File: config.mk
export PLATFORM = ihp-sg13g2
export DESIGN_NAME = ghost_map_writer
export DESIGN_NICKNAME = d
export VERILOG_FILES = /design/src/rtl/ghost_pkg.sv /design/src/rtl/ghost_tile_classify.sv /design/src/rtl/ghost_map_writer.sv
export SDC_FILE = /design/constraint.sdc
export NUM_CORES = 1
export LEC_CHECK = 0
export CORE_ASPECT_RATIO = 1.75
export CORE_MARGIN = 18
export CORE_UTILIZATION = 30
export CTS_BUF_LIST = sg13g2_buf_8
export DETAILED_ROUTE_END_ITERATION = 10
export DONT_BUFFER_PORTS = 1
export GPL_ROUTABILITY_DRIVEN = 0
export SLEW_MARGIN = 20
export SYNTH_ARGS = -nofsm -noshare
export SYNTH_HDL_FRONTEND = slang
export SYNTH_SLANG_ARGS = --single-unit
File: constraint.sdc
create_clock -name CLOCK_50 -period 1.4 [get_ports CLOCK_50]
set_clock_uncertainty 0.05 [all_clocks]
set_input_delay 0.14 -clock CLOCK_50 [delete_from_list [all_inputs] [get_ports CLOCK_50]]
set_output_delay 0.14 -clock CLOCK_50 [all_outputs]
set_load 0.005 [all_outputs]
File: src/rtl/ghost_pkg.sv
// Shared definitions for the ghost datapath: map tile codes, writer FSM states and ghost start cells.
package ghost_pkg;

    localparam int TILE_BITS = 3;

    typedef logic [TILE_BITS-1:0] tile_t;

    localparam tile_t EMPTY  = 3'd0;
    localparam tile_t WALL   = 3'd1;
    localparam tile_t PILL   = 3'd2;
    localparam tile_t ENERGY = 3'd3;
    localparam tile_t PACMAN = 3'd4;
    localparam tile_t GHOST  = 3'd5;

    typedef enum logic [3:0] {
        IDLE,
        ERASE2,
        ERASE1,
        RD1,
        WAIT1,
        WR1,
        RD2,
        WAIT2,
        WR2,
        DONE,
        SETTLE
    } map_wr_state_t;

    localparam int GHOST1_START_X = 16;
    localparam int GHOST1_START_Y = 13;
    localparam int GHOST2_START_X = 23;
    localparam int GHOST2_START_Y = 13;

endpackage

File: src/rtl/ghost_tile_classify.sv
// Decides what a ghost must restore later when it steps onto a tile, and flags pacman/wall hits.
module ghost_tile_classify
    import ghost_pkg::*;
(
    input  tile_t tile,
    output tile_t saved,
    output logic  hit_pacman,
    output logic  hit_wall
);

    // Pacman and other ghosts are never remembered as the background tile.
    always_comb begin
        saved      = tile;
        hit_pacman = 1'b0;
        hit_wall   = 1'b0;
        case (tile)
            PACMAN: begin
                saved      = EMPTY;
                hit_pacman = 1'b1;
            end
            WALL: begin
                saved    = WALL;
                hit_wall = 1'b1;
            end
            GHOST:   saved = EMPTY;
            default: saved = tile;
        endcase
    end

endmodule

File: src/rtl/ghost_map_writer.sv
// Commits both ghosts' moves into the board map RAM: erase old cells, save new tiles, draw GHOST.
module ghost_map_writer
    import ghost_pkg::*;
#(
    parameter int X_W    = 6,
    parameter int Y_W    = 5,
    parameter int TILE_W = TILE_BITS
) (
    input  logic              CLOCK_50,
    input  logic              reset,
    input  logic [X_W-1:0]    curr_ghost1_x,
    input  logic [Y_W-1:0]    curr_ghost1_y,
    input  logic [X_W-1:0]    curr_ghost2_x,
    input  logic [Y_W-1:0]    curr_ghost2_y,
    input  logic [X_W-1:0]    next_ghost1_x,
    input  logic [Y_W-1:0]    next_ghost1_y,
    input  logic [X_W-1:0]    next_ghost2_x,
    input  logic [Y_W-1:0]    next_ghost2_y,
    input  logic [TILE_W-1:0] map_rd_data,
    output logic [X_W-1:0]    map_addr_x,
    output logic [Y_W-1:0]    map_addr_y,
    output logic              map_wr_en,
    output logic [TILE_W-1:0] map_wr_data,
    output logic              wrdone,
    output logic [1:0]        collision_type,
    output logic              wall_err,
    output logic              busy
);

    map_wr_state_t state;
    tile_t         saved1, saved2;
    logic          first_flag;
    logic [X_W-1:0] c1x, c2x, n1x, n2x;
    logic [Y_W-1:0] c1y, c2y, n1y, n2y;

    tile_t cls1_saved, cls2_saved;
    logic  cls1_pacman, cls1_wall, cls2_pacman, cls2_wall;
    logic  trigger, same_next;

    assign trigger = first_flag
                   || ({next_ghost1_x, next_ghost1_y} != {curr_ghost1_x, curr_ghost1_y})
                   || ({next_ghost2_x, next_ghost2_y} != {curr_ghost2_x, curr_ghost2_y});
    assign same_next = ({n1x, n1y} == {n2x, n2y});

    ghost_tile_classify u_classify1 (
        .tile       (map_rd_data),
        .saved      (cls1_saved),
        .hit_pacman (cls1_pacman),
        .hit_wall   (cls1_wall)
    );

    ghost_tile_classify u_classify2 (
        .tile       (map_rd_data),
        .saved      (cls2_saved),
        .hit_pacman (cls2_pacman),
        .hit_wall   (cls2_wall)
    );

    // Outputs are loaded on the edge that enters a state, so each bus value is valid for that state's whole cycle.
    always_ff @(posedge CLOCK_50) begin
        if (reset) begin
            state          <= IDLE;
            saved1         <= EMPTY;
            saved2         <= EMPTY;
            first_flag     <= 1'b1;
            c1x <= '0; c1y <= '0; c2x <= '0; c2y <= '0;
            n1x <= '0; n1y <= '0; n2x <= '0; n2y <= '0;
            map_addr_x     <= '0;
            map_addr_y     <= '0;
            map_wr_en      <= 1'b0;
            map_wr_data    <= '0;
            wrdone         <= 1'b0;
            collision_type <= 2'b00;
            wall_err       <= 1'b0;
            busy           <= 1'b0;
        end else begin
            case (state)
                IDLE: begin
                    map_addr_x  <= '0;
                    map_addr_y  <= '0;
                    map_wr_en   <= 1'b0;
                    map_wr_data <= '0;
                    wrdone      <= 1'b0;
                    if (trigger) begin
                        first_flag     <= 1'b0;
                        collision_type <= 2'b00;
                        c1x <= curr_ghost1_x; c1y <= curr_ghost1_y;
                        c2x <= curr_ghost2_x; c2y <= curr_ghost2_y;
                        n1x <= next_ghost1_x; n1y <= next_ghost1_y;
                        n2x <= next_ghost2_x; n2y <= next_ghost2_y;
                        map_addr_x  <= curr_ghost2_x;
                        map_addr_y  <= curr_ghost2_y;
                        map_wr_en   <= 1'b1;
                        map_wr_data <= saved2;
                        busy        <= 1'b1;
                        state       <= ERASE2;
                    end
                end
                ERASE2: begin
                    map_addr_x  <= c1x;
                    map_addr_y  <= c1y;
                    map_wr_data <= saved1;
                    state       <= ERASE1;
                end
                ERASE1: begin
                    map_addr_x  <= n1x;
                    map_addr_y  <= n1y;
                    map_wr_en   <= 1'b0;
                    map_wr_data <= '0;
                    state       <= RD1;
                end
                RD1: state <= WAIT1;
                WAIT1: begin
                    saved1            <= cls1_saved;
                    collision_type[0] <= cls1_pacman;
                    if (cls1_wall) wall_err <= 1'b1;
                    map_wr_en   <= 1'b1;
                    map_wr_data <= GHOST;
                    state       <= WR1;
                end
                WR1: begin
                    map_addr_x  <= n2x;
                    map_addr_y  <= n2y;
                    map_wr_en   <= 1'b0;
                    map_wr_data <= '0;
                    state       <= RD2;
                end
                RD2: state <= WAIT2;
                // A shared target cell already holds ghost1's GHOST, so reuse ghost1's classification.
                WAIT2: begin
                    if (same_next) begin
                        saved2            <= saved1;
                        collision_type[1] <= collision_type[0];
                    end else begin
                        saved2            <= cls2_saved;
                        collision_type[1] <= cls2_pacman;
                        if (cls2_wall) wall_err <= 1'b1;
                    end
                    map_wr_en   <= 1'b1;
                    map_wr_data <= GHOST;
                    state       <= WR2;
                end
                WR2: begin
                    map_addr_x  <= '0;
                    map_addr_y  <= '0;
                    map_wr_en   <= 1'b0;
                    map_wr_data <= '0;
                    wrdone      <= 1'b1;
                    state       <= DONE;
                end
                DONE: begin
                    wrdone <= 1'b0;
                    state  <= SETTLE;
                end
                SETTLE: begin
                    busy  <= 1'b0;
                    state <= IDLE;
                end
                default: state <= IDLE;
            endcase
        end
    end

endmodule

==> results of run 1 <==
==> kinds of logic (layout without fill, tap and decap cells) <==
logic type / Yosys count / in the layout / share of synthesized area [%]
other: 1 / 64 / 0.106
muxes: 37 / 37 / 9.79
DFF: 64 / 64 / 45.7
AOI/OAI and AO/OA: 80 / 80 / 12.1
and+or+nand+nor: 142 / 142 / 19.0
xor gates and xnor gates: 35 / 35 / 7.41
buffers and inverters: 51 / 100 / 5.90
==> worst paths after layout <==
check                                   start  slack [ps]           endpoint
worst max-delay path               first_flag          60      map_addr_x[1]
worst min-delay path                    reset         -80  collision_type[1]
worst max register to register     first_flag          60      map_addr_x[1]
worst min register to register  map_addr_x[2]         270      map_addr_x[2]
==> cells in the mapped netlist, types with 3 or more instances <==
cell type   n
o21ai_1    21
xor2_1     32
buf_2       5
nor4_2      4
or2_1       5
buf_8       4
mux2_1     37
nand2_1    31
nand2b_1    3
nor2b_1    13
a22oi_1     3
nand3b_1    3
nor4_1      4
buf_1      20
a221oi_1   17
dfrbpq_1   64
nor3_1     17
a21oi_1    37
inv_1      22
and2_1     36
nand3_1     5
nor2_1     14
xnor2_1     3
==> layer usage <==
layer / track usage [%] / share of wire (%)
Metal3: 8.22 / 36
Metal5: 0 / 0.25
Metal4: 1.26 / 10
Metal2: 17.0 / 53
==> report_power, final <==
part | total [mW] | switching, mW | internal, mW
logic | 0.830 | 0.394 | 0.435
clock network | 1.38 | 0.501 | 0.880
registers | 2.78 | 0.0937 | 2.69
==> critical path, stage by stage (launching register included) <==
cell and delay [ps]:
dfrbpq_1 180, nor4_2 120, buf_1 100, and4_1 160, a221oi_1 100, buf_2 120, a221oi_1 200, buf_2 150
nor3_1 50
==> sequential cells by signal, summed over array words and instances, names as in the netlist <==
register / count
first_flag: 1
wrdone: 1
map_addr_y: 5
n2x: 6
busy: 1
collision_type: 2
map_wr_data: 3
c1y: 5
n2y: 5
n1x: 6
state: 4
c1x: 6
saved1: 3
saved2: 3
wall_err: 1
n1y: 5
map_wr_en: 1
map_addr_x: 6
==> final cells by class <==
| type | count | area (um2) | area share, % |
|---|---|---|---|
| flip-flops and latches | 64 | 3140 | 38.7 |
| repair buffers | 61 | 650 | 8.01 |
| clock buffers | 17 | 401 | 4.95 |
| multi-input cells | 294 | 3330 | 41.1 |
| tie cells | 64 | 464 | 5.73 |
| inverters | 22 | 120 | 1.48 |
==> per-stage QoR <==
stage / cell area [um2] / instances / hold slack, ps
6_report: 8110 / 522 / -80.0
5_1_grt: 8110 / 522 / -104
4_1_cts: 8050 / 518 / -73.0
3_5_place_dp: 7600 / 498 / 170
3_3_place_gp: 7600 / 498 / 170
2_1_floorplan: 7320 / 473 / 199
==> what timing repair did <==
item	CTS	global route
pin swaps	1	5
gates cloned	0	0
setup buffers	0	4
endpoints found under the setup margin	5	41
endpoints found under the hold margin	25	23
gates resized for setup	1	9
==> results.py, run 1 <==
metrics = {
    "status": {
        "status": "finished, violations left",
        "violations": "negative hold slack, max-fanout violations",
    },
    "pwr": {
        "power_leakage_nw": 922,
        "power.total_mw": 5.00,
        "ir_worst_vdd_mv": 6.36,
        "cellPowerDensity_nw_per_um2": 616,
    },
    "layout": {
        "final_common_cell": "tiehi",
        "drive_gt1_share_pct": 9.96,
        "final_nets": 573,
        "layout_common_cells": "tiehi (64), dfrbpq_1 (62), mux2_1 (37), a21oi_1 (37), and2_1 (36)",
        "fillers": 1469,
        "final_util_pct": 36.3,
        "n_antenna_cell": 0,
        "area_growth_pct": 18.2,
    },
    "clock_network": {
        "cts.sinks": 64,
        "hold_buffers": 3,
        "path_clk_slew_ps": 30,
        "cts_buffers": 17,
        "clock_path_buffers": 2,
        "cts_max_level": 4,
        "cts_root_buffer": "buf_8",
        "clk_latency_ps": 230,
        "cts_tree": "built",
    },
    "yosys": {
        "syn_inst": 410,
        "netlist_area_um2": 6860,
        "synth-main-ff-cell": "dfrbpq_1",
        "synth_cell_types": 30,
        "yosysTopAreaCell": "dfrbpq_1",
        "yosys_warnings": 1,
        "synth_area_leaders": "dfrbpq_1 (46%), mux2_1 (9.8%), xor2_1 (6.8%)",
        "synth_top_area_share_pct": 45.7,
        "ys_seq_area_share_pct": 45.7,
        "avgSynthCellArea_um2": 16.7,
        "ys_ff_latch": 64,
    },
    "placement": {
        "place_ws_ps": -153,
        "numPortBuffers": 0,
        "hpwl_mm": 13.5,
    },
    "min_path": {
        "whs_path_depth": 1,
        "hp-class": "input pin to flip-flop",
    },
    "sta": {
        "drv_slew": 0,
        "final.setup.worst_slack_ps": 57.3,
        "finalSetupViolCount": 0,
        "finalHoldViolations": 23,
        "period_share_pct": 95.9,
        "worst_pin_slew_ps": 253,
        "drv_fanout": 1,
        "rsz0062_at_grt": "true",
        "relSlewSlack_pct": 89.9,
        "max_freq_mhz": 745,
        "hold_ws_ps": -80.0,
        "setup_tns_ps": 0,
        "min_period_ps": 1340,
    },
    "drt": {
        "metal2_length_mm": 8.55,
        "drt_iter0_drc": 248,
        "viasPerCell": 6.16,
        "wirelength_mm": 16.1,
        "firstDrtPassIters": 4,
        "wire_per_inst_um": 30.9,
        "wl_metal4_mm": 1.67,
        "drc": 0,
        "wl_metal3_mm": 5.89,
        "num_vias": 3213,
        "ant_nets": 0,
    },
    "global_routing": {
        "grt_first_pass_wirelength_mm": 23.4,
        "gr-total-overflow": 0,
        "grt_pass1_vias": 3122,
        "grt_max_degree": 29,
        "grt_usage_pct": 6.37,
        "antenna_found_initial": 0,
    },
    "floorplanning": {
        "die_w_um": 150,
        "nWellTaps": 0,
        "initial_utilization_pct": 30.7,
        "die_height_um": 236,
        "io-pin-count": 69,
        "dieArea_um2": 35500,
        "rows": 52,
        "core_area_um2": 22400,
    },
    "critical_path": {
        "critPathRequiredTime_ps": 1470,
        "reg2reg_depth": 8,
        "cp-end-kind": "flip-flop",
        "path_class": "flip-flop to flip-flop",
        "worstSetupStartpointType": "flip-flop",
        "crit_fanout": 2,
        "arrival_ps": 1410,
    },
    "job": {
        "cap_viol_max_count": 0,
    },
}
(Power assumes the default switching activity.)
==> run 2, diff against run 1 <==
Settings changed: CELL_PAD_IN_SITES_DETAIL_PLACEMENT from default to 2, CELL_PAD_IN_SITES_GLOBAL_PLACEMENT from default to 2, PLACE_DENSITY_LB_ADDON from default to 0.1.
==> run 2 against run 1 <==
Against the previous run: the flow finishes with violations (negative hold slack, max-fanout violations, negative setup slack); utilization increased by 1.3 points; worst hold slack got worse by 4.1 ps; die area unchanged; combinational power increased by 19%; via count decreased by 1.1%; worst setup slack got worse by 160 ps; wire length increased by 16%; first-iteration DRC count increased by 8.5%; critical path type unchanged.
==> results.py, run 2 (synthesis gave the netlist of run 1 again) <==
metrics = {
    "placement": {
        "numPortBuffers": 0,
        "place_ws_ps": -227,
        "hpwl_mm": 15.3,
    },
    "layout": {
        "final_util_pct": 37.6,
        "area_growth_pct": 22.6,
        "layout_common_cells": "tiehi (64), dfrbpq_1 (60), buf_1 (43)",
        "final_nets": 588,
        "n_antenna_cell": 0,
        "final_common_cell": "tiehi",
        "fillers": 1548,
        "drive_gt1_share_pct": 11.7,
    },
    "status": {
        "status": "finished, violations left",
        "violations": "negative hold slack, max-fanout violations, negative setup slack",
    },
    "critical_path": {
        "path_class": "flip-flop to flip-flop",
        "crit_fanout": 8,
        "cp-end-kind": "flip-flop",
        "critPathRequiredTime_ps": 1460,
        "rr_startpoint": "first_flag",
        "reg2reg_depth": 9,
        "worstSetupStartpointType": "flip-flop",
        "arrival_ps": 1560,
        "regToRegSetupSlack_ps": -100,
        "r2r-end": "n1x[0]",
    },
    "pwr": {
        "cellPowerDensity_nw_per_um2": 620,
        "power_leakage_nw": 897,
        "pwr-share-seq_pct": 53.6,
        "swShare_pct": 21.0,
        "p_comb_share_pct": 19.0,
        "internal_power_mw": 4.12,
        "power.share.clock_pct": 27.4,
        "p_sw_mw": 1.09,
        "ir_worst_vdd_mv": 4.48,
    },
    "drt": {
        "ant_nets": 0,
        "wirelength_mm": 18.7,
        "wl_metal3_mm": 7.13,
        "viasPerCell": 5.92,
        "num_vias": 3177,
        "wire_per_inst_um": 34.8,
        "drt_iter0_drc": 269,
        "firstDrtPassIters": 4,
        "wl_metal4_um": 155,
        "metal2_length_mm": 11.4,
        "drc": 0,
    },
    "sta": {
        "relSlewSlack_pct": 87.6,
        "min_period_ps": 1500,
        "max_freq_mhz": 666,
        "drv_slew": 0,
        "rsz0062_at_grt": "true",
        "worst_pin_slew_ps": 312,
        "period_share_pct": 107,
        "final.setup.worst_slack_ps": -102,
        "finalHoldViolations": 24,
        "hold_ws_ps": -84.1,
        "finalSetupViolCount": 39,
        "drv_fanout": 1,
    },
    "clock_network": {
        "hold_buffers": 2,
        "path_clk_slew_ps": 30,
        "cts.sinks": 64,
        "cts_tree": "built",
        "cts_max_level": 4,
        "cts_root_buffer": "buf_8",
        "cts_buffers": 17,
        "clock_path_buffers": 2,
        "clk_latency_ps": 230,
    },
    "floorplanning": {
        "die_w_um": 150,
        "initial_utilization_pct": 30.7,
        "dieArea_um2": 35500,
        "rows": 52,
        "io-pin-count": 69,
        "nWellTaps": 0,
        "die_height_um": 236,
        "core_area_um2": 22400,
    },
    "min_path": {
        "min_to": "saved1[0]",
        "hp-start": "reset",
        "hp-class": "input pin to flip-flop",
        "whs_path_depth": 1,
    },
    "global_routing": {
        "antenna_found_initial": 0,
        "grt_max_degree": 29,
        "grt_usage_pct": 7.35,
        "gr-total-overflow": 0,
        "grt_pass1_vias": 3392,
        "grt_first_pass_wirelength_mm": 27.0,
    },
    "job": {
        "cap_viol_max_count": 0,
    },
}
[run 2: cell count changes in the layout (fill, tap and decap cells not counted), sizes merged]
cell / previous run / this run
dlygate4sd3: 3 / 2
buf: 75 / 91
[run 2: area by class of cell]
class	instances	area (um2)	share of cell area (%)
clock buffers	17	401	4.77
inverters	22	120	1.42
multi-input cells	294	3340	39.7
flip-flops and latches	64	3140	37.4
tie cells	64	464	5.52
repair buffers	76	940	11.2
[run 2: how the worst max path moves through the flow]
stage,startpoint,end,slack [ps],depth (start not counted)
detailed placement,next_ghost1_y[4],map_addr_x[4],-230,8
finish,first_flag,n1x[0],-100,9
floorplan,next_ghost2_x[1],n2x[0],110,8
global placement,next_ghost1_y[4],map_addr_x[4],-210,8
global route,first_flag,n1x[0],-210,9
CTS,first_flag,n1x[0],-60,8
[run 2: repair_timing]
item                                    CTS  global route
endpoints found under the setup margin   23            54
pin swaps                                 6            15
setup buffers                             7             9
endpoints found under the hold margin    26            23
gates resized for setup                   6            20
[run 2: power groups by stage]
stage | Combinational, mW | Clock [mW] | Sequential (mW)
after floorplan | 0.594 | 0 | 2.76
after global placement | 0.834 | 0 | 2.82
after detailed placement | 0.846 | 0 | 2.82
after CTS | 0.885 | 1.46 | 2.80
after global routing | 1.07 | 1.54 | 2.81
final | 0.989 | 1.43 | 2.79
[run 2: stage by stage]
stage / instance area [um2] / TNS, ps / hold WS [ps] / cells / power [mW]
final: 8410 / -2710 / -84.1 / 537 / 5.21
after global routing: 8410 / -6870 / -88.7 / 537 / 5.42
after detailed placement: 7650 / -4250 / 172 / 505 / 3.67
after floorplan: 7320 / 0 / 199 / 473 / 3.36
after CTS: 8170 / -1160 / -78.3 / 531 / 5.14
after global placement: 7650 / -3600 / 171 / 505 / 3.65
[run 2: worst max-delay path, cell delays in order (launching register included)]
cell and delay (ps):
dfrbpq_2 200, nor4_2 160, buf_1 110, nand4_1 160
o21ai_1 170, buf_2 120, buf_8 90, buf_16 80
mux2_1 150, and2_1 80
[run 2: layer usage]
metal	GRT usage [%]	vias up	share of wire [%]
Metal5	0	-	0
Metal4	0	0	0.83
Metal3	10.0	20	38
Metal2	20.4	1504	61
Metal1	-	1653	-
==> run 3, diff against run 2 <==
Settings changed: CORE_UTILIZATION 30 to 38, SLEW_MARGIN 20 to 40.
==> run 3 against run 2 <==
Against the previous run: the flow finishes with violations (max-fanout violations); final cell count stayed put; sequential share of layout area is 0.88 points higher; clock power hardly changed; via count is 2.5% higher; design area is 2.5% lower; non-clock buffer count stayed put; total power is 2.9% lower; critical endpoint is now n2y[3]; highest routed layer unchanged.
==> results.py, run 3 (synthesis gave the netlist of run 1 again) <==
metrics = {
    "critical_path": {
        "crit_slowest_cell": "dfrbpq_2",
        "worstSetupStartpointType": "flip-flop",
        "crit_family": "simple AND/OR/NAND/NOR gates",
        "cpPeakStageDelay_ps": 190,
        "arrival_ps": 1460,
        "path_cells": "nor4_2, nand4_1, o21ai_1, buf_4, buf_8, mux2_1, and2_1",
        "path_buf_inv": 2,
        "critPathRequiredTime_ps": 1460,
        "cp-end-kind": "flip-flop",
        "path_class": "flip-flop to flip-flop",
        "crit_fanout": 8,
    },
    "global_routing": {
        "gr-total-overflow": 0,
        "grt_usage_pct": 8.65,
        "antenna_found_initial": 0,
        "grt_first_pass_wirelength_mm": 26.7,
        "grt_pass1_vias": 3425,
        "grt_max_degree": 27,
    },
    "placement": {
        "place_ws_ps": -144,
        "numPortBuffers": 0,
        "place_area_um2": 7620,
        "place_inst": 505,
        "hpwl_mm": 14.4,
    },
    "sta": {
        "worst_pin_slew_ps": 244,
        "min_period_ps": 1390,
        "drv_slew": 0,
        "drv_fanout": 1,
        "hold_ws_ps": 40.5,
        "relSlewSlack_pct": 90.3,
        "final.setup.worst_slack_ps": 5.34,
        "max_freq_mhz": 717,
        "finalHoldViolations": 0,
        "setup_tns_ps": 0,
        "finalSetupViolCount": 0,
        "period_share_pct": 99.6,
        "rsz0062_at_grt": "true",
    },
    "clock_network": {
        "cts_tree": "built",
        "clk_latency_ps": 230,
        "cts_root_buffer": "buf_8",
        "path_clk_slew_ps": 30,
        "cts_max_level": 4,
        "cts.sinks": 64,
        "cts_buffers": 17,
        "clock_path_buffers": 2,
    },
    "status": {
        "status": "finished, violations left",
        "violations": "max-fanout violations",
    },
    "drt": {
        "wirelength_mm": 17.9,
        "drc": 0,
        "wire_per_inst_um": 33.4,
        "firstDrtPassIters": 4,
        "drt_iter0_drc": 199,
        "ant_nets": 0,
        "viasPerCell": 6.06,
        "num_vias": 3255,
    },
    "layout": {
        "area_growth_pct": 19.5,
        "stdcell_area_um2": 8200,
        "layout_common_cells": "tiehi (64), dfrbpq_1 (63), buf_1 (44)",
        "final_common_cell": "tiehi",
        "n_antenna_cell": 0,
        "drive_gt1_share_pct": 10.6,
        "final_util_pct": 46.6,
        "final_nets": 588,
        "fin_cells": 537,
    },
    "min_path": {
        "hp-class": "input pin to flip-flop",
    },
    "floorplanning": {
        "io-pin-count": 69,
        "initial_utilization_pct": 39.0,
        "rows": 46,
        "dieArea_um2": 29400,
        "core_area_um2": 17600,
        "die_height_um": 214,
        "die_w_um": 138,
        "nWellTaps": 0,
    },
    "pwr": {
        "power_leakage_nw": 610,
        "ir_worst_vdd_mv": 5.59,
        "power.total_mw": 5.06,
        "cellPowerDensity_nw_per_um2": 617,
    },
    "job": {
        "cap_viol_max_count": 0,
    },
}
==> run 3: cell types whose count changed in the layout (fill, tap and decap cells not counted) <==
cell           before  now
nor3_2              4    2
buf_8              25   24
nor3_1             14   16
buf_2              15   19
nor2_2              2    3
nor2_1             13   12
dfrbpq_2            4    1
dlygate4sd3_1       2    3
buf_1              43   44
buf_16              5    0
dfrbpq_1           60   63
==> run 3: report_power, final <==
part	switching, mW	internal [mW]
clock	0.519	0.880
sequential	0.0937	2.69
combinational	0.438	0.442
==> run 3: area by class of cell <==
cell class | instances | area [um2]
inverter | 22 | 120
clock buffer | 17 | 401
fill | 1193 | 9410
tie | 64 | 464
multi-input combinational | 294 | 3330
timing repair buffer | 76 | 749
sequential | 64 | 3140
==> run 3: worst paths after layout <==
path / start / to / slack [ps] / cells after the start
max: first_flag / n2y[3] / 5 / 7
min: curr_ghost2_y[0] / map_addr_y[0] / 40 / 2
max reg2reg: first_flag / n2y[3] / 5 / 7
min reg2reg: map_addr_x[4] / map_addr_x[4] / 270 / 2
==> run 3: metal layers <==
metal / GRT usage (%) / vias to the layer above / wire [um]
Metal5: 0 / - / 0
Metal4: 0.273 / 0 / 423
Metal3: 10.3 / 59 / 6200
Metal2: 26.3 / 1543 / 11300
Metal1: - / 1653 / -
==> run 3: timing repair <==
item / in CTS / in global routing
endpoints found under the setup margin: 28 / 48
endpoints found under the hold margin: 26 / 0
hold buffers: 3 / 0
pin swaps: 3 / 3
gates resized for setup: 1 / 13
setup buffers: 5 / 3
==> run 3: worst reg2reg max path: cells and delay by family, from the launching register on <==
family                 cells  stage delay [ps]
DFF                        1              190
muxes                      1              160
AOI/OAI and AO/OA          1              190
and+or+nand+nor            3              410
buffers and inverters      2              280
